This design was run with a modified .lib file in place of the original IHP SG13G2 PDK's. Gate delays, capacitances and power were changed (see the excerpt below), so these are not the results of the original IHP SG13G2. The PDK's .lef, .gds and wire RC files are unchanged.

--- config.mk ---
export PLATFORM = ihp-sg13g2
export DESIGN_NAME = dec_display_arbiter
export DESIGN_NICKNAME = d
export VERILOG_FILES = /design/src/rtl/dec_display_arbiter.sv
export SDC_FILE = /design/constraint.sdc
export NUM_CORES = 1
export LEC_CHECK = 0
export ABC_CLOCK_PERIOD_IN_PS = 2400
export BUFFER_PORTS_ARGS = -buffer_cell sg13g2_buf_2
export CAP_MARGIN = 5
export CORE_MARGIN = 22
export CORE_UTILIZATION = 45
export CTS_BUF_LIST = sg13g2_buf_16
export DETAILED_ROUTE_END_ITERATION = 10
export GPL_TIMING_DRIVEN = 1
export LIB_FILES = /design/modified/sg13g2_stdcell_typ_1p20V_25C.lib
export PLACE_DENSITY = 0.68
export SLEW_MARGIN = 10
export SYNTH_ARGS = -nofsm -noshare
export SYNTH_HDL_FRONTEND = slang
export SYNTH_SLANG_ARGS = --single-unit
--- constraint.sdc ---
create_clock -name clk_i -period 2.4 [get_ports clk_i]
set_input_delay 0.12 -clock clk_i [delete_from_list [all_inputs] [get_ports clk_i]]
set_output_delay 0.12 -clock clk_i [all_outputs]
set_load 0.005 [all_outputs]
--- src/rtl/dec_display_arbiter.sv ---
// dec_display_arbiter
//   Round-robin arbiter that time-shares one 4-bit value path into the
//   two-digit 7-segment decoder among four requesters. A winner gets a
//   one-cycle ack, its value is latched onto bin_o, and it is held for
//   DWELL_CYCLES cycles before the next arbitration.
//
// Ports
//   clk_i    system clock, rising edge
//   rst_i    synchronous active-high reset
//   req_i    [3:0]  per-requester request, held until its ack
//   val_i    [15:0] requester i owns val_i[4i+3:4i]
//   ack_o    [3:0]  one-cycle grant pulse (one-hot or zero)
//   bin_o    [3:0]  registered decoder input
//   owner_o  [1:0]  requester whose value is on bin_o
//   busy_o          high in GRANT and SHOW
//   blank_o         high until the first value has been latched
module dec_display_arbiter #(
  parameter int DWELL_CYCLES = 50_000_000,
  parameter int CNT_W        = 26
) (
  input  logic        clk_i,
  input  logic        rst_i,
  input  logic [3:0]  req_i,
  input  logic [15:0] val_i,
  output logic [3:0]  ack_o,
  output logic [3:0]  bin_o,
  output logic [1:0]  owner_o,
  output logic        busy_o,
  output logic        blank_o
);

  typedef enum logic [1:0] {IDLE, GRANT, SHOW} state_t;

  state_t           state_q, state_d;
  logic [1:0]       winner_q, winner_d;
  logic [1:0]       rr_ptr_q, rr_ptr_d;
  logic [CNT_W-1:0] cnt_q, cnt_d;
  logic [3:0]       bin_q, bin_d;
  logic [1:0]       owner_q, owner_d;
  logic             blank_q, blank_d;

  // Round-robin search starting at rr_ptr_q. Scanning from the far end
  // down lets the nearest active requester overwrite earlier candidates.
  logic       arb_hit;
  logic [1:0] arb_idx;
  logic [1:0] cand;

  always_comb begin
    arb_hit = 1'b0;
    arb_idx = rr_ptr_q;
    cand    = rr_ptr_q;
    for (int k = 3; k >= 0; k--) begin
      cand = rr_ptr_q + 2'(k);
      if (req_i[cand]) begin
        arb_hit = 1'b1;
        arb_idx = cand;
      end
    end
  end

  always_comb begin
    state_d  = state_q;
    winner_d = winner_q;
    rr_ptr_d = rr_ptr_q;
    cnt_d    = cnt_q;
    bin_d    = bin_q;
    owner_d  = owner_q;
    blank_d  = blank_q;
    unique case (state_q)
      IDLE: begin
        if (arb_hit) begin
          state_d  = GRANT;
          winner_d = arb_idx;
          rr_ptr_d = arb_idx + 2'd1;
        end
      end
      GRANT: begin
        // val is sampled at the end of the ack cycle
        state_d = SHOW;
        bin_d   = val_i[4*winner_q +: 4];
        owner_d = winner_q;
        cnt_d   = CNT_W'(DWELL_CYCLES - 1);
        blank_d = 1'b0;
      end
      SHOW: begin
        if (cnt_q == '0) begin
          if (arb_hit) begin
            state_d  = GRANT;
            winner_d = arb_idx;
            rr_ptr_d = arb_idx + 2'd1;
          end else begin
            state_d = IDLE;
          end
        end else begin
          cnt_d = cnt_q - CNT_W'(1);
        end
      end
      default: state_d = IDLE;
    endcase
  end

  always_ff @(posedge clk_i) begin
    if (rst_i) begin
      state_q  <= IDLE;
      winner_q <= '0;
      rr_ptr_q <= '0;
      cnt_q    <= '0;
      bin_q    <= '0;
      owner_q  <= '0;
      blank_q  <= 1'b1;
    end else begin
      state_q  <= state_d;
      winner_q <= winner_d;
      rr_ptr_q <= rr_ptr_d;
      cnt_q    <= cnt_d;
      bin_q    <= bin_d;
      owner_q  <= owner_d;
      blank_q  <= blank_d;
    end
  end

  // Moore outputs only: nothing combinational from req_i reaches them.
  assign ack_o   = (state_q == GRANT) ? (4'b0001 << winner_q) : 4'b0000;
  assign busy_o  = (state_q != IDLE);
  assign bin_o   = bin_q;
  assign owner_o = owner_q;
  assign blank_o = blank_q;

endmodule

--- ihp-sg13g2_excerpts/config.mk ---
# From ihp-sg13g2/config.mk (excerpt)
# The design's config.mk overrides what is set with ?=.
export DONT_USE_CELLS += \
sg13g2_lgcp_1 \
sg13g2_sighold \
sg13g2_slgcp_1 \
sg13g2_dfrbp_2
export CORE_MARGIN ?= 17.5
export PLACE_DENSITY ?= 0.65
export MIN_ROUTING_LAYER    ?= Metal2
export MAX_ROUTING_LAYER    ?= Metal5
--- ihp-sg13g2_excerpts/tech.lef ---
# From ihp-sg13g2/lef/sg13g2_tech.lef (excerpt)
LAYER Metal1
  TYPE ROUTING ;
  DIRECTION HORIZONTAL ;
  PITCH 0.42 ;
  WIDTH 0.16 ;
END Metal1
LAYER Metal2
  TYPE ROUTING ;
  DIRECTION VERTICAL ;
  PITCH 0.48 ;
  WIDTH 0.20 ;
END Metal2
LAYER Metal3
  TYPE ROUTING ;
  DIRECTION HORIZONTAL ;
  PITCH 0.42 ;
  WIDTH 0.20 ;
END Metal3
LAYER Metal4
  TYPE ROUTING ;
  DIRECTION VERTICAL ;
  PITCH 0.48 ;
  WIDTH 0.20 ;
END Metal4
LAYER Metal5
  TYPE ROUTING ;
  DIRECTION HORIZONTAL ;
  PITCH 0.42 ;
  WIDTH 0.20 ;
END Metal5
# From ihp-sg13g2/lef/sg13g2_stdcell.lef (excerpt)
SITE CoreSite
  CLASS CORE ;
  SIZE 0.48 BY 3.78 ;
END CoreSite
--- ihp-sg13g2_excerpts/setRC.tcl ---
# From ihp-sg13g2/setRC.tcl (excerpt)
# Resistance in kohm and capacitance in pF, per um of wire. Final timing uses extracted values instead.
set_layer_rc -layer Metal2 -resistance 2.53519E-03 -capacitance 1.69121E-04
set_layer_rc -layer Metal3 -resistance 1.54329E-03 -capacitance 1.82832E-04
set_layer_rc -layer Metal4 -resistance 6.31424E-04 -capacitance 1.66454E-04
set_layer_rc -layer Metal5 -resistance 6.84051E-04 -capacitance 8.57431E-05
set_wire_rc -signal -resistance 2.07259E-03 -capacitance 1.73072E-04
set_wire_rc -clock -resistance 2.48603E-03 -capacitance 1.44812E-04
--- ihp-sg13g2_excerpts/modified/cells.lib ---
/* modified .lib (not the original values) */
/* An excerpt, not the whole library; the values are the modified ones that the flow read. Cells:
   for some kinds of gate, the type with the most total area after synthesis of run 1. Some cells of
   the worst setup path after layout of run 1 are included. Some of that path's arcs have their
   delay table, with only the index points near the path's slews and loads. Further tables are
   examples, with their first few index points only. Everything else is left out. */
/* /design/modified/sg13g2_stdcell_typ_1p20V_25C.lib (modified) */
library (sg13g2_stdcell_typ_1p20V_25C) {
  delay_model : table_lookup;
  capacitive_load_unit (1,pf);
  leakage_power_unit : "1pW";
  time_unit : "1ns";
  voltage_unit : "1V";
  nom_voltage : 1.2;
  power_lut_template (POWER_7x7ds1) {
    variable_1 : input_transition_time;
    variable_2 : total_output_net_capacitance;
  }
  lu_table_template (TIMING_DELAY_7x7ds1) {
    variable_1 : input_net_transition;
    variable_2 : total_output_net_capacitance;
  }
  power_lut_template (passive_POWER_7x1ds1) {
    variable_1 : input_transition_time;
  }
  cell (sg13g2_a21oi_1) {
    area : 9.072;
    cell_leakage_power : 54.949;
    pin (Y) {
      direction : "output";
      function : "!((A1*A2)+B1)";
      max_capacitance : 0.3;
      timing () {
        related_pin : "A1";
        timing_sense : negative_unate;
        timing_type : combinational;
        cell_rise (TIMING_DELAY_7x7ds1) {
          index_1 ("0.0186, 0.0966");
          index_2 ("0.001, 0.0234");
          values ( \
            "0.032368, 0.123305", \
            "0.050127, 0.145702" \
          );
        }
      }
    }
    pin (A1) {
      direction : "input";
      capacitance : 0.00343587;
    }
    pin (A2) {
      direction : "input";
      capacitance : 0.00347642;
    }
    pin (B1) {
      direction : "input";
      capacitance : 0.00328125;
    }
  }
  cell (sg13g2_and3_1) {
    area : 12.7008;
    cell_leakage_power : 90.9304;
    pin (X) {
      direction : "output";
      function : "(A*B*C)";
      max_capacitance : 0.3;
      timing () {
        related_pin : "C";
        timing_sense : positive_unate;
        timing_type : combinational;
        cell_rise (TIMING_DELAY_7x7ds1) {
          index_1 ("0.0186, 0.0966, 0.174, 0.3294");
          index_2 ("0.001, 0.0234, 0.039");
          values ( \
            "0.12047, 0.208639, 0.260243", \
            "0.15444, 0.243373, 0.294862", \
            "0.178751, 0.26939, 0.321174", \
            "0.215842, 0.309976, 0.36176" \
          );
        }
      }
    }
    pin (A) {
      direction : "input";
      capacitance : 0.00261179;
    }
    pin (B) {
      direction : "input";
      capacitance : 0.00258984;
    }
    pin (C) {
      direction : "input";
      capacitance : 0.00259815;
    }
  }
  cell (sg13g2_buf_1) {
    area : 7.2576;
    cell_leakage_power : 50.7458;
    pin (X) {
      direction : "output";
      function : "A";
      max_capacitance : 0.3;
      timing () {
        related_pin : "A";
        timing_sense : positive_unate;
        timing_type : combinational;
        cell_rise (TIMING_DELAY_7x7ds1) {
          index_1 ("0.0186, 0.0966, 0.174");
          index_2 ("0.001, 0.0234, 0.039");
          values ( \
            "0.055168, 0.128, 0.176369", \
            "0.0921015, 0.165643, 0.214091", \
            "0.115205, 0.189565, 0.237921" \
          );
        }
      }
    }
    pin (A) {
      direction : "input";
      capacitance : 0.00258026;
    }
  }
  cell (sg13g2_buf_2) {
    area : 9.072;
    pin (X) {
      direction : "output";
      function : "A";
      max_capacitance : 0.6;
      timing () {
        related_pin : "A";
        timing_sense : positive_unate;
        timing_type : combinational;
        cell_rise (TIMING_DELAY_7x7ds1) {
          index_1 ("0.0186, 0.0966");
          index_2 ("0.001, 0.0468, 0.078");
          values ( \
            "0.0622358, 0.140084, 0.188663", \
            "0.103794, 0.182843, 0.231368" \
          );
        }
      }
    }
    pin (A) {
      direction : "input";
      capacitance : 0.00298596;
    }
  }
  cell (sg13g2_dfrbpq_1) {
    area : 48.9888;
    cell_leakage_power : 214.417;
    pin (Q) {
      direction : "output";
      function : "IQ";
      max_capacitance : 0.3;
      timing () {
        related_pin : "CLK";
        timing_sense : non_unate;
        timing_type : rising_edge;
        cell_rise (TIMING_DELAY_7x7ds1) {
          index_1 ("0.0186, 0.0966");
          index_2 ("0.0234, 0.039");
          values ( \
            "0.148443, 0.177464", \
            "0.174, 0.2031" \
          );
        }
      }
    }
    pin (CLK) {
      direction : "input";
      capacitance : 0.00335131;
      internal_power () {
        rise_power (passive_POWER_7x1ds1) {
          index_1 ("0.0186, 0.0966, 0.174");
          values ( \
            "0.0113782, 0.0109803, 0.0110075" \
          );
        }
      }
    }
    pin (D) {
      direction : "input";
      capacitance : 0.00171774;
    }
    pin (RESET_B) {
      direction : "input";
      capacitance : 0.00615486;
    }
    ff (IQ,IQN) {
      clear : "RESET_B'";
      clocked_on : "CLK";
      next_state : "D";
    }
  }
  cell (sg13g2_inv_1) {
    area : 5.4432;
    cell_leakage_power : 22.6812;
    pin (Y) {
      direction : "output";
      function : "!(A)";
      max_capacitance : 0.3;
      timing () {
        related_pin : "A";
        timing_sense : negative_unate;
        timing_type : combinational;
        cell_rise (TIMING_DELAY_7x7ds1) {
          index_1 ("0.0186, 0.0966, 0.174");
          index_2 ("0.001, 0.0234");
          values ( \
            "0.0246776, 0.101876", \
            "0.0478001, 0.152855", \
            "0.0593512, 0.193236" \
          );
        }
      }
    }
    pin (A) {
      direction : "input";
      capacitance : 0.00232263;
    }
  }
  cell (sg13g2_mux4_1) {
    area : 38.1024;
    cell_leakage_power : 255.736;
    pin (X) {
      direction : "output";
      function : "(A0*(!S0*!S1))+(A1*(S0*!S1))+(A2*(!S0*S1))+(A3*(S0*S1))";
      max_capacitance : 0.3;
      timing () {
        related_pin : "A0";
        timing_sense : positive_unate;
        timing_type : combinational;
        cell_rise (TIMING_DELAY_7x7ds1) {
          index_1 ("0.0186, 0.0966, 0.174");
          index_2 ("0.001, 0.0234");
          values ( \
            "0.10037, 0.158538", \
            "0.124426, 0.182692", \
            "0.144542, 0.203501" \
          );
        }
      }
    }
    pin (A0) {
      direction : "input";
      capacitance : 0.00269893;
    }
    pin (A1) {
      direction : "input";
      capacitance : 0.00267695;
    }
    pin (A2) {
      direction : "input";
      capacitance : 0.00269762;
    }
    pin (A3) {
      direction : "input";
      capacitance : 0.00275753;
    }
    pin (S0) {
      direction : "input";
      capacitance : 0.00800132;
    }
    pin (S1) {
      direction : "input";
      capacitance : 0.00486751;
    }
  }
  cell (sg13g2_nand3_1) {
    area : 9.072;
    cell_leakage_power : 36.6176;
    pin (Y) {
      direction : "output";
      function : "!(A*B*C)";
      max_capacitance : 0.3;
      timing () {
        related_pin : "A";
        timing_sense : negative_unate;
        timing_type : combinational;
        cell_rise (TIMING_DELAY_7x7ds1) {
          index_1 ("0.0186, 0.0966");
          index_2 ("0.001, 0.0234");
          values ( \
            "0.0181892, 0.0634649", \
            "0.0349989, 0.0939813" \
          );
        }
      }
      internal_power () {
        related_pin : "C";
        rise_power (POWER_7x7ds1) {
          index_1 ("0.0186, 0.0966, 0.174");
          index_2 ("0.001, 0.0234, 0.039");
          values ( \
            "0.00146687, 0.00147431, 0.0014496", \
            "0.00133445, 0.00140776, 0.00140414", \
            "0.00137181, 0.00137258, 0.00139241" \
          );
        }
      }
    }
    pin (A) {
      direction : "input";
      capacitance : 0.00285097;
    }
    pin (B) {
      direction : "input";
      capacitance : 0.0029794;
    }
    pin (C) {
      direction : "input";
      capacitance : 0.00294938;
    }
  }
  cell (sg13g2_nor2b_1) {
    area : 9.072;
    pin (Y) {
      direction : "output";
      function : "!(A+!B_N)";
      max_capacitance : 0.3;
      timing () {
        related_pin : "B_N";
        timing_sense : positive_unate;
        timing_type : combinational;
        cell_rise (TIMING_DELAY_7x7ds1) {
          index_1 ("0.0186, 0.0966, 0.174, 0.3294");
          index_2 ("0.001, 0.0234");
          values ( \
            "0.0632637, 0.178815", \
            "0.0927775, 0.208547", \
            "0.11175, 0.227679", \
            "0.138741, 0.25537" \
          );
        }
      }
    }
    pin (A) {
      direction : "input";
      capacitance : 0.00233878;
    }
    pin (B_N) {
      direction : "input";
      capacitance : 0.00181274;
    }
  }
  cell (sg13g2_nor3_1) {
    area : 9.072;
    cell_leakage_power : 41.837;
    pin (Y) {
      direction : "output";
      function : "!(A+B+C)";
      max_capacitance : 0.3;
      internal_power () {
        related_pin : "C";
        rise_power (POWER_7x7ds1) {
          index_1 ("0.0186, 0.0966, 0.174");
          index_2 ("0.001, 0.0234, 0.039");
          values ( \
            "0.00190287, 0.00211219, 0.00210807", \
            "0.0018164, 0.00197476, 0.00198442", \
            "0.00189184, 0.00193904, 0.00194907" \
          );
        }
      }
    }
    pin (A) {
      direction : "input";
      capacitance : 0.00240878;
    }
    pin (B) {
      direction : "input";
      capacitance : 0.00241781;
    }
    pin (C) {
      direction : "input";
      capacitance : 0.00231901;
    }
  }
  cell (sg13g2_o21ai_1) {
    area : 9.072;
    cell_leakage_power : 68.3856;
    pin (Y) {
      direction : "output";
      function : "!((A1+A2)*B1)";
      max_capacitance : 0.3;
      timing () {
        related_pin : "A1";
        timing_sense : negative_unate;
        timing_type : combinational;
        cell_rise (TIMING_DELAY_7x7ds1) {
          index_1 ("0.0186, 0.0966");
          index_2 ("0.001, 0.0234");
          values ( \
            "0.0755309, 0.252699", \
            "0.107744, 0.289316" \
          );
        }
      }
    }
    pin (A1) {
      direction : "input";
      capacitance : 0.00360756;
    }
    pin (A2) {
      direction : "input";
      capacitance : 0.00357444;
    }
    pin (B1) {
      direction : "input";
      capacitance : 0.0034343;
    }
  }
  cell (sg13g2_or2_1) {
    area : 9.072;
    cell_leakage_power : 66.6391;
    pin (X) {
      direction : "output";
      function : "(A+B)";
      max_capacitance : 0.3;
      timing () {
        related_pin : "A";
        timing_sense : positive_unate;
        timing_type : combinational;
        cell_rise (TIMING_DELAY_7x7ds1) {
          index_1 ("0.0186, 0.0966");
          index_2 ("0.001, 0.0234");
          values ( \
            "0.0411477, 0.0893089", \
            "0.0682772, 0.11682" \
          );
        }
      }
    }
    pin (A) {
      direction : "input";
      capacitance : 0.00278969;
    }
    pin (B) {
      direction : "input";
      capacitance : 0.00259575;
    }
  }
  cell (sg13g2_tiehi) {
    area : 7.2576;
    cell_leakage_power : 42.9689;
    pin (L_HI) {
      direction : "output";
      function : "1";
    }
  }
  cell (sg13g2_xnor2_1) {
    area : 14.5152;
    cell_leakage_power : 79.8545;
    pin (Y) {
      direction : "output";
      function : "!(A^B)";
      max_capacitance : 0.3;
      timing () {
        related_pin : "A";
        timing_sense : non_unate;
        timing_type : combinational;
        cell_rise (TIMING_DELAY_7x7ds1) {
          index_1 ("0.0186, 0.0966, 0.174");
          index_2 ("0.001, 0.0234, 0.039");
          values ( \
            "0.0707149, 0.24234, 0.359251", \
            "0.106519, 0.284158, 0.401543", \
            "0.128761, 0.320277, 0.438676" \
          );
        }
      }
    }
    pin (A) {
      direction : "input";
      capacitance : 0.00483474;
    }
    pin (B) {
      direction : "input";
      capacitance : 0.00437595;
    }
  }
}
The following results are with the modified .lib, not the original.
Cells and area after synthesis of run 1, for the excerpt's cell types
cells by type
  cell type                      count  area (sq um)
  dfrbpq_1                       39     1910.6
  nor3_1                         32     290.3
  nand3_1                        21     190.5
  o21ai_1                        19     172.4
  a21oi_1                        18     163.3
  mux4_1                         4      152.4
  and3_1                         7      88.9
  buf_1                          11     79.8
  inv_1                          13     70.8
  or2_1                          7      63.5
  nor2b_1                        6      54.4
  xnor2_1                        1      14.5
  buf_2                          1      9.1
  tiehi                          1      7.3
  types not in the excerpt (21)  102    1059.6
  all cells                      282    4327.3

Slew, load and delay along the final worst setup path of run 1
Extracted parasitics: loads include the wires, and delays are computed at the effective capacitance, not at the whole load.

start of the path
  path type = reg-to-output
  clock arrival at the launching flip-flop = 0.1868 ns

arcs
  cell type  pins    edge in and out  wire delay to the input (ns)  input slew (ns)  load (pF)  arc delay (ns)  arrival at the output (ns)
  dfrbpq_1   CLK->Q  rise->rise       0.0000                        0.0246           0.0383     0.1775          0.3642
  nor2b_1    B_N->Y  rise->rise       0.0010                        0.1074           0.0162     0.1739          0.5391
  buf_1      A->X    rise->rise       0.0002                        0.1320           0.0316     0.2018          0.7410
  buf_1      A->X    rise->rise       0.0007                        0.1498           0.0299     0.2019          0.9436
  and3_1     C->X    rise->rise       0.0006                        0.1423           0.0036     0.1791          1.1234
  buf_2      A->X    rise->rise       0.0000                        0.0456           0.0101     0.0921          1.2155

at the end point
  arrival time = 1.2157 ns
  required time = 2.2800 ns
  setup slack = 1.0643 ns

The following results are with the modified .lib, not the original.
==> results.tsv, run 1 <==
metric	value	unit
status	completed	
leakage	181	nW
max_slew_margin	0.863	
critPathArrivalTime	1.22	ns
cts_tree	built	
crit_chain	nor2b_1, buf_1, buf_1, and3_1, buf_2	
worstMarginPinSlew	0.344	ns
ant_nets	0	
seq_area_frac_synth	0.442	
yosys_register_bits	39	
wl_metal3	3350	um
die-area	20200	sq um
dr.pass1.iters	5	
first_global_vias	2251	
required	2.28	ns
mostFrequentLayoutCells	dfrbpq_1, tiehi, buf_2	
cts_resized	0	
antenna_cells	0	
syn_area	4330	sq um
place_congestion	0.461	
ys_types	35	
dp_hpwl	6350	um
fmax	749	MHz
cts-htree-levels	3	
grt.total_usage	0.0573	
clkTransAtPathRegs	0.02	ns
slew_viol_final	0	
crit_path_max_fanout	8	
chipWidth	142	um
hold_end	cnt_q[0]$_SDFFE_PP0P_	
grt_overflow	0	
hold_start	rst_i	
slowest_delay	0.20	ns
cpMaxStageDelayCell	buf_1	
synth_ff_type	dfrbpq_1	
die_y	142	um
start_util	0.468	
hold_viol	0	
cts_setup_buffers	0	
worstRegToRegCells	7	
row_count	25	
routed_via_density	6.05	
syn2layout_area_growth	23.4	%
drive_above_1_share	0.141	
synthCells	282	
r2r_start	cnt_q[0]$_SDFFE_PP0P_	
criticalPathCategory	reg -> out	
ir_worst_vdd	2.73	mV
route.metal4.wl	245	um
finalClockSkew	0.00367	ns
clockBufferDepth	2	
period_share	0.557	
start_kind	flop	
fin_tns_setup	0	ns
reg2reg_to	cnt_q[12]$_SDFFE_PP0P_	
yosys_warnings	1	
crit_top_cell	buf_1	
power.density	365	nW/um^2
num_vias	2225	
drt-total-wl	8100	um
nNetsFinal	391	
hp-class	in -> reg	
wl_metal2	4490	um
core_area	9250	sq um
rsz0062_at_grt	no	
cts_root_buffer	buf_16	
drc	0	
cap_violations	0	
clk_latency	0.19	ns
setup_viol	0	
drt_iter0_drc	154	
place_inst	358	
cp_top_family	buffers and inverters	
grt_max_degree	9	
path_buf_inv	3	
io_buffers	33	
cts_buffers	9	
fanout_violations	0	
min_path_cells	2	
avgSynthCellArea	15.3	sq um
post-route-min-period	1.34	ns
worst_setup_path_end_kind	output port	
cts_sinks	39	
antenna_found_initial	0	
postCtsHoldBufs	0	
instances_no_fill	368	
r2r_setup_slack	1.08	ns
grt_first_pass_wirelength	13000	um
tap-cell-count	0	
routedWlPerCell	22.0	um
num_io_pins	34	
==> power breakdown <==
group / switching [mW] / internal (mW)
sequential: 0.0581 / 1.02
combinational: 0.201 / 0.102
clock: 0.232 / 0.333
==> cells by family (layout without fill, tap and decap cells) <==
logic type	count (synthesis)	after routing	share of synthesized area
mux	5	5	0.0394
flops	39	39	0.442
xor+xnor	2	2	0.00671
simple gates	156	156	0.342
other cells	1	39	0.00168
compound gates	52	52	0.125
buf+inv	27	75	0.0436
==> worst max-delay path by stage <==
stage                     cells past startpoint                     from  slack (ns)                endpoint
after floorplan                               5    cnt_q[3]$_SDFFE_PP0P_        1.43  cnt_q[23]$_SDFFE_PP0P_
after global placement                        7    cnt_q[8]$_SDFFE_PP0P_        1.16  cnt_q[12]$_SDFFE_PP0P_
after detailed placement                      7    cnt_q[8]$_SDFFE_PP0P_        1.10  cnt_q[12]$_SDFFE_PP0P_
after CTS                                     5  state_q[0]$_SDFFE_PP0P_        1.04                ack_o[3]
after global routing                          5  state_q[0]$_SDFFE_PP0P_        0.96                ack_o[3]
final                                         5  state_q[0]$_SDFFE_PP0P_        1.06                ack_o[3]
==> registers in the layout, summed over array words and instances (netlist names) <==
signal and cells:
cnt_q 26, bin_o 4, blank_o 1, rr_ptr_q 2, owner_o 2, winner_q 2, state_q 2
==> worst reg2reg max path, stage by stage, from the launching register on <==
cell and delay (ns):
dfrbpq_1 0.16, nor3_2 0.18, and4_1 0.30, a21oi_2 0.09, buf_1 0.18, buf_1 0.20
nor3_1 0.10, nor4_1 0.05
==> synth_stat cells, types with 3 or more instances <==
master,n,area (sq um)
mux4_1,4,152
a21oi_1,18,163
o21ai_1,19,172
nor2_1,21,152
nand2_1,21,152
nand3_1,21,191
nor2b_1,6,54.4
nor4_1,13,142
a221oi_1,7,102
nor3_1,32,290
buf_1,11,79.8
a21o_1,7,88.9
inv_1,13,70.8
nand2b_1,9,81.6
or2_1,7,63.5
and3_1,7,88.9
dfrbpq_1,39,1910
and4_1,3,43.5
==> stage by stage <==
step                power (mW)  area, sq um   util  setup WS (ns)  hold slack, ns
finish                    1.95         5340  0.577           1.06          0.0965
global route              2.04         5340  0.577          0.958           0.103
CTS                       1.97         5340  0.577           1.04          0.0892
detailed placement        1.39         4920  0.532           1.10           0.194
global placement          1.38         4920  0.532           1.16           0.191
floorplan                 1.29         4600      -           1.43           0.189
==> cell type report <==
| class | count | area, sq um |
|---|---|---|
| multi-input combinational | 215 | 2220 |
| fill | 522 | 3920 |
| clock buffer | 9 | 408 |
| clock inverter | 1 | 7.26 |
| tie | 39 | 283 |
| sequential | 39 | 1910 |
| timing repair buffer | 52 | 437 |
| inverter | 13 | 70.8 |
==> routing by layer <==
layer	part of all wire	vias up	GRT usage
Metal2	0.55	996	0.148
Metal5	0.0019	-	0
Metal1	-	1188	-
Metal3	0.41	39	0.0889
Metal4	0.030	2	0
(Power assumes the default switching activity.)
==> run 2, diff against run 1 <==
--- a/config.mk
+++ b/config.mk
@@ -5,7 +5,8 @@
 export SDC_FILE = /design/constraint.sdc
 export NUM_CORES = 1
 export LEC_CHECK = 0
-export ABC_CLOCK_PERIOD_IN_PS = 2400
+export ABC_AREA = 1
+export ABC_CLOCK_PERIOD_IN_PS = 1400
 export BUFFER_PORTS_ARGS = -buffer_cell sg13g2_buf_2
 export CAP_MARGIN = 5
 export CORE_MARGIN = 22
==> constraint.sdc (replaced) <==
create_clock -name clk_i -period 1.4 [get_ports clk_i]
set_input_delay 0.07 -clock clk_i [delete_from_list [all_inputs] [get_ports clk_i]]
set_output_delay 0.07 -clock clk_i [all_outputs]
set_load 0.005 [all_outputs]
The following results are with the modified .lib, not the original.
==> run 2 against run 1 <==
First-iteration DRC count is 9.7% lower. Clock skew is 0.0022 ns lower. Sequential cell count stayed put. Utilization is 0.25 points higher. Sequential power is 97% higher. Area after synthesis is 0.96% higher. Critical endpoint is now cnt_q[20]$_SDFFE_PP0P_. Largest cell class unchanged. Highest routed layer is now Metal4.
==> results.tsv, run 2 <==
metric	value	unit	change
cts_root_buffer	buf_16		unchanged
required	1.51	ns	was 2.28 ns
tap-cell-count	0		unchanged
grt_max_degree	9		unchanged
worstMarginPinSlew	0.245	ns	was 0.344 ns
fanout_violations	0		unchanged
status	completed		unchanged
yosys_warnings	1		unchanged
mostFrequentLayoutCells	nand2_1, nand3_1, dfrbpq_1, tiehi, inv_1		was dfrbpq_1, tiehi, buf_2
core_area	9300	sq um	was 9250 sq um
clk_latency	0.19	ns	about the same
synth_ff_type	dfrbpq_1		unchanged
largest_register_ffs	26		unchanged
setup_viol	0		unchanged
hold_viol	0		unchanged
clockBufferDepth	2		unchanged
die_y	143	um	was 142 um
row_count	25		unchanged
synthTopCellsByCount	nand2_1, nand3_1, dfrbpq_1		was dfrbpq_1, nor3_1, nand2_1, nand3_1, nor2_1
seq_area_frac_synth	0.437		was 0.442
syn_area	4370	sq um	was 4330 sq um
wl_metal3	3350	um	about the same
design_area	5390	sq um	was 5340 sq um
fin_tns_setup	0	ns	unchanged
yosysTopAreaCellShare	0.437		was 0.442
cap_violations	0		unchanged
cts-htree-levels	3		unchanged
ant_nets	0		unchanged
cts_tree	built		unchanged
place_inst	400		was 358
chipWidth	143	um	was 142 um
io_buffers	33		unchanged
period_share	0.891		
placed_cell_area	4950	sq um	was 4920 sq um
antenna_found_initial	0		unchanged
routed_via_density	5.35		was 6.05
route.metal4.wl	158	um	was 245 um
max_slew_margin	0.902		was 0.863
rsz0062_at_grt	no		unchanged
post-route-min-period	1.25	ns	
avgSynthCellArea	13.6	sq um	was 15.3 sq um
worst_setup_path_end_kind	flop		was output port
cts_buffers	9		unchanged
fmax	802	MHz	
synthCells	322		was 282
finalClockSkew	0.00148	ns	was 0.00367 ns
top_register	cnt_q		unchanged
hp-class	in -> reg		unchanged
nNetsFinal	436		was 391
grt.total_usage	0.0567		was 0.0573
slew_viol_final	0		unchanged
wl_metal2	4600	um	was 4490 um
yosys_register_bits	39		unchanged
ys_types	30		was 35
postCtsHoldBufs	0		unchanged
place_congestion	0.486		was 0.461
criticalPathCategory	reg -> reg		was reg -> out
final_util	0.579		was 0.577
grt_overflow	0		unchanged
start_util	0.470		was 0.468
power.density	797	nW/um^2	was 365 nW/um^2
first_global_vias	2182		was 2251
synth_area_leaders	dfrbpq_1, nand2_1, nand3_1		was dfrbpq_1, nor3_1, nand3_1
drt_iter0_drc	139		was 154
power	4.29	mW	was 1.95 mW
drc	0		unchanged
leakage	178	nW	was 181 nW
drt-total-wl	8100	um	about the same
syn2layout_area_growth	23.3	%	was 23.4%
dp_hpwl	6220	um	was 6350 um
antenna_cells	0		unchanged
die-area	20300	sq um	was 20200 sq um
ir_worst_vdd	9.94	mV	was 2.73 mV
clkTransAtPathRegs	0.03	ns	was 0.02 ns
drive_above_1_share	0.169		was 0.141
start_kind	flop		unchanged
layout_commonest_cell	nand2_1		
dr.pass1.iters	4		was 5
crit_path_max_fanout	7		was 8
routedWlPerCell	19.6	um	was 22.0 um
instances_no_fill	413		was 368
synth_area_leader_cell	dfrbpq_1		unchanged
num_io_pins	34		unchanged
critPathArrivalTime	1.36	ns	was 1.22 ns
yosysMostFrequentCell	nand2_1		was dfrbpq_1
grt_first_pass_wirelength	12900	um	was 13000 um
cts_sinks	39		unchanged
num_vias	2208		was 2225
-- run 2: repair_timing --
action,in CTS,in global routing
setup endpoints to repair,0,19
setup buffers,0,3
gates resized for setup,0,1
-- run 2: final cells by class --
type / count / area (sq um)
tie cells: 39 / 283
fillers: 535 / 3910
flip-flops and latches: 39 / 1910
inverters: 44 / 261
repair buffers: 53 / 454
clock inverters: 1 / 7.26
clock buffers: 9 / 408
multi-input cells: 228 / 2060
-- run 2: path summary, 6_finish.rpt --
check | start | to | slack (ns) | cells past startpoint
max | cnt_q[0]$_SDFFE_PP0P_ | cnt_q[20]$_SDFFE_PP0P_ | 0.15 | 11
min | rst_i | owner_o[1]$_SDFFE_PP0P_ | 0.03 | 2
max reg2reg | cnt_q[0]$_SDFFE_PP0P_ | cnt_q[20]$_SDFFE_PP0P_ | 0.15 | 11
min reg2reg | owner_o[1]$_SDFFE_PP0P_ | owner_o[1]$_SDFFE_PP0P_ | 0.20 | 2
-- run 2: per-layer routing --
layer | GRT usage | up-vias | share of wire
Metal5 | 0 | - | 0
Metal3 | 0.0817 | 29 | 0.41
Metal2 | 0.155 | 950 | 0.57
Metal4 | 0 | 0 | 0.020
Metal1 | - | 1229 | -
-- run 2: logic make-up (layout without fill, tap and decap cells) --
family | count (synthesis) | count (layout) | synth area share
other cells | 1 | 39 | 0.00166
flops | 39 | 39 | 0.437
simple gates | 165 | 165 | 0.319
xor+xnor | 3 | 3 | 0.00997
compound gates | 59 | 59 | 0.140
mux | 1 | 1 | 0.00415
buf+inv | 54 | 107 | 0.0889
-- run 2: worst max-delay path, cell delays in order, from the launching register on --
cell	delay, ns
dfrbpq_1	0.12
nor2_2	0.06
nand4_1	0.13
nor3_2	0.13
nand4_1	0.13
buf_1	0.13
nor2_2	0.13
nand2b_2	0.06
nor2_2	0.06
inv_1	0.06
a21oi_1	0.07
nor2b_1	0.09
-- run 2: power breakdown --
group	switching, mW	internal, mW	total, mW
Combinational	0.830	0.356	1.19
Sequential	0.157	1.97	2.13
Clock	0.410	0.570	0.980
-- run 2: metrics by stage --
stage          hold WS [ns]  worst slack, ns
3_5_place_dp          0.191            0.120
6_report             0.0325            0.152
3_3_place_gp          0.190            0.181
4_1_cts              0.0171           0.0977
2_1_floorplan         0.179            0.326
5_1_grt              0.0175           0.0148
==> run 3, diff against run 2 <==
--- a/config.mk
+++ b/config.mk
@@ -7,15 +7,15 @@
 export LEC_CHECK = 0
 export ABC_AREA = 1
 export ABC_CLOCK_PERIOD_IN_PS = 1400
-export BUFFER_PORTS_ARGS = -buffer_cell sg13g2_buf_2
 export CAP_MARGIN = 5
+export CORE_ASPECT_RATIO = 1.4
 export CORE_MARGIN = 22
 export CORE_UTILIZATION = 45
 export CTS_BUF_LIST = sg13g2_buf_16
 export DETAILED_ROUTE_END_ITERATION = 10
+export DONT_BUFFER_PORTS = 1
 export GPL_TIMING_DRIVEN = 1
 export LIB_FILES = /design/modified/sg13g2_stdcell_typ_1p20V_25C.lib
-export PLACE_DENSITY = 0.68
 export SLEW_MARGIN = 10
 export SYNTH_ARGS = -nofsm -noshare
 export SYNTH_HDL_FRONTEND = slang
The following results are with the modified .lib, not the original.
==> run 3 against run 2 <==
Register-to-register slack got worse by 0.09 ns. Setup slack got worse by 0.092 ns. Non-clock buffer count fell by 20.
==> results.tsv, run 3 (synthesized netlist as in run 2, its figures left out) <==
metric	value	unit	change
worst_setup_path_end_kind	flop		unchanged
min_path_cells	3		was 2
path_buf_inv	10		was 2
drt-total-wl	7930	um	was 8100 um
crit_top_cell	buf_1		was nor2_2
status	completed		unchanged
required	1.51	ns	about the same
design_area	5210	sq um	was 5390 sq um
core_area	9420	sq um	was 9300 sq um
largest_register_ffs	26		unchanged
layout_commonest_cell	nand2_1		unchanged
fanout_violations	0		unchanged
fillerInstances	570		was 535
io_buffers	0		was 33
cts-htree-levels	3		unchanged
ir_worst_vdd	11.1	mV	was 9.94 mV
num_vias	2177		was 2208
regArea	1910	sq um	about the same
placed_cell_area	4640	sq um	was 4950 sq um
chipWidth	127	um	was 143 um
drc	0		unchanged
syn2layout_area_growth	19.3	%	was 23.3%
grt_first_pass_wirelength	12400	um	was 12900 um
route.metal4.wl	194	um	was 158 um
mostFrequentLayoutCells	nand2_1, nand3_1, tiehi		was nand2_1, nand3_1, dfrbpq_1, tiehi, inv_1
crit_chain	nor2_2, nand4_1, buf_1, buf_1, buf_1, buf_1, buf_1, buf_1, buf_1, buf_1, buf_1, buf_1, a21o_1, a21oi_2		was nor2_2, nand4_1, nor3_2, nand4_1, buf_1, nor2_2, nand2b_2, nor2_2, inv_1, a21oi_1, nor2b_1
cts_tree	built		unchanged
row_count	30		was 25
cts_buffers	9		unchanged
clockBufferDepth	2		unchanged
num_io_pins	34		unchanged
post-route-min-period	1.34	ns	was 1.25 ns
clkTransAtPathRegs	0.03	ns	about the same
crit_path_max_fanout	4		was 7
drive_above_1_share	0.104		was 0.169
fmax	747	MHz	was 802 MHz
multiInputGateArea	2060	sq um	unchanged
setup_viol	0		unchanged
die_y	161	um	was 143 um
dp_hpwl	5970	um	was 6220 um
place_congestion	0.517		was 0.486
power	4.30	mW	was 4.29 mW
wl_metal3	3110	um	was 3350 um
max_slew_margin	0.896		was 0.902
cts_sinks	39		unchanged
critPathArrivalTime	1.45	ns	was 1.36 ns
finalClockSkew	0.00210	ns	was 0.00148 ns
grt_max_degree	21		was 9
wl_metal2	4620	um	was 4600 um
clk_latency	0.19	ns	about the same
cp.depth	14		was 11
cts_root_buffer	buf_16		unchanged
worstMarginPinSlew	0.260	ns	was 0.245 ns
hp-class	in -> reg		unchanged
slowest_delay	0.17	ns	was 0.13 ns
ant_nets	0		unchanged
start_util	0.464		was 0.470
antenna_cells	0		unchanged
dr.pass1.iters	4		unchanged
worstRegToRegCells	14		was 11
criticalPathCategory	reg -> reg		unchanged
top_register	cnt_q		unchanged
rsz0062_at_grt	yes		was no
cp_top_family	buffers and inverters		was simple AND/OR/NAND/NOR gates
cap_violations	0		unchanged
routedWlPerCell	20.2	um	was 19.6 um
nNetsFinal	416		was 436
routed_via_density	5.54		was 5.35
drt_iter0_drc	152		was 139
antenna_found_initial	0		unchanged
tap-cell-count	0		unchanged
slew_viol_final	0		unchanged
power.density	825	nW/um^2	was 797 nW/um^2
cpMaxStageDelayCell	nand4_1		unchanged
die-area	20400	sq um	was 20300 sq um
start_kind	flop		unchanged
first_global_vias	2046		was 2182
hold_viol	0		unchanged
grt.total_usage	0.0540		was 0.0567
fin_tns_setup	0	ns	unchanged
leakage	188	nW	was 178 nW
grt_overflow	0		unchanged
period_share	0.957		was 0.891
[run 3: area by class of cell]
type,count,area share
clock buffer,9,0.0783
clock inverter,1,0.00139
inverter,44,0.0501
multi-input combinational,228,0.396
sequential,39,0.367
tie,39,0.0543
timing repair buffer,33,0.0533
[run 3: worst paths after layout]
| path | slack [ns] | end | start |
|---|---|---|---|
| setup / recovery | 0.06 | cnt_q[4]$_SDFFE_PP0P_ | cnt_q[1]$_SDFFE_PP0P_ |
| hold / removal | 0.11 | bin_o[0]$_SDFFE_PP0P_ | val_i[8] |
| setup reg to reg | 0.06 | cnt_q[4]$_SDFFE_PP0P_ | cnt_q[1]$_SDFFE_PP0P_ |
| hold reg to reg | 0.20 | cnt_q[7]$_SDFFE_PP0P_ | cnt_q[7]$_SDFFE_PP0P_ |
[run 3: timing repair]
item                                   4_1_cts  5_1_grt
endpoints found under the hold margin       20        0
setup endpoints to repair                    0       21
setup buffers                                0       16
gates resized for setup                      0        3
hold buffers                                 1        0
[run 3: worst reg2reg max path, delay by kind of cell, from the launching register on]
family / cells / stage delay, ns
buf+inv: 10 / 0.79
simple gates: 2 / 0.23
flops: 1 / 0.12
compound gates: 2 / 0.12
[run 3: layer usage]
layer | vias to the layer above | track usage | share of wire
Metal1 | 1190 | - | -
Metal2 | 958 | 0.149 | 0.58
Metal3 | 29 | 0.0759 | 0.39
Metal4 | 0 | 0 | 0.024
Metal5 | - | 0 | 0
[run 3: through the flow]
| stage | hold slack (ns) | utilization | worst slack, ns | cells |
|---|---|---|---|---|
| 6_report | 0.108 | 0.554 | 0.0605 | 393 |
| 5_1_grt | 0.104 | 0.554 | -0.0261 | 393 |
| 4_1_cts | 0.0935 | 0.538 | 0.0822 | 375 |
| 3_5_place_dp | 0.117 | 0.492 | 0.0993 | 364 |
| 3_3_place_gp | 0.116 | 0.492 | 0.148 | 364 |
| 2_1_floorplan | 0.179 | - | 0.326 | 360 |
[run 3: report_power, final]
| group | switching [mW] | internal, mW |
|---|---|---|
| Clock | 0.404 | 0.570 |
| Sequential | 0.161 | 1.97 |
| Combinational | 0.827 | 0.369 |
| Total | 1.39 | 2.91 |
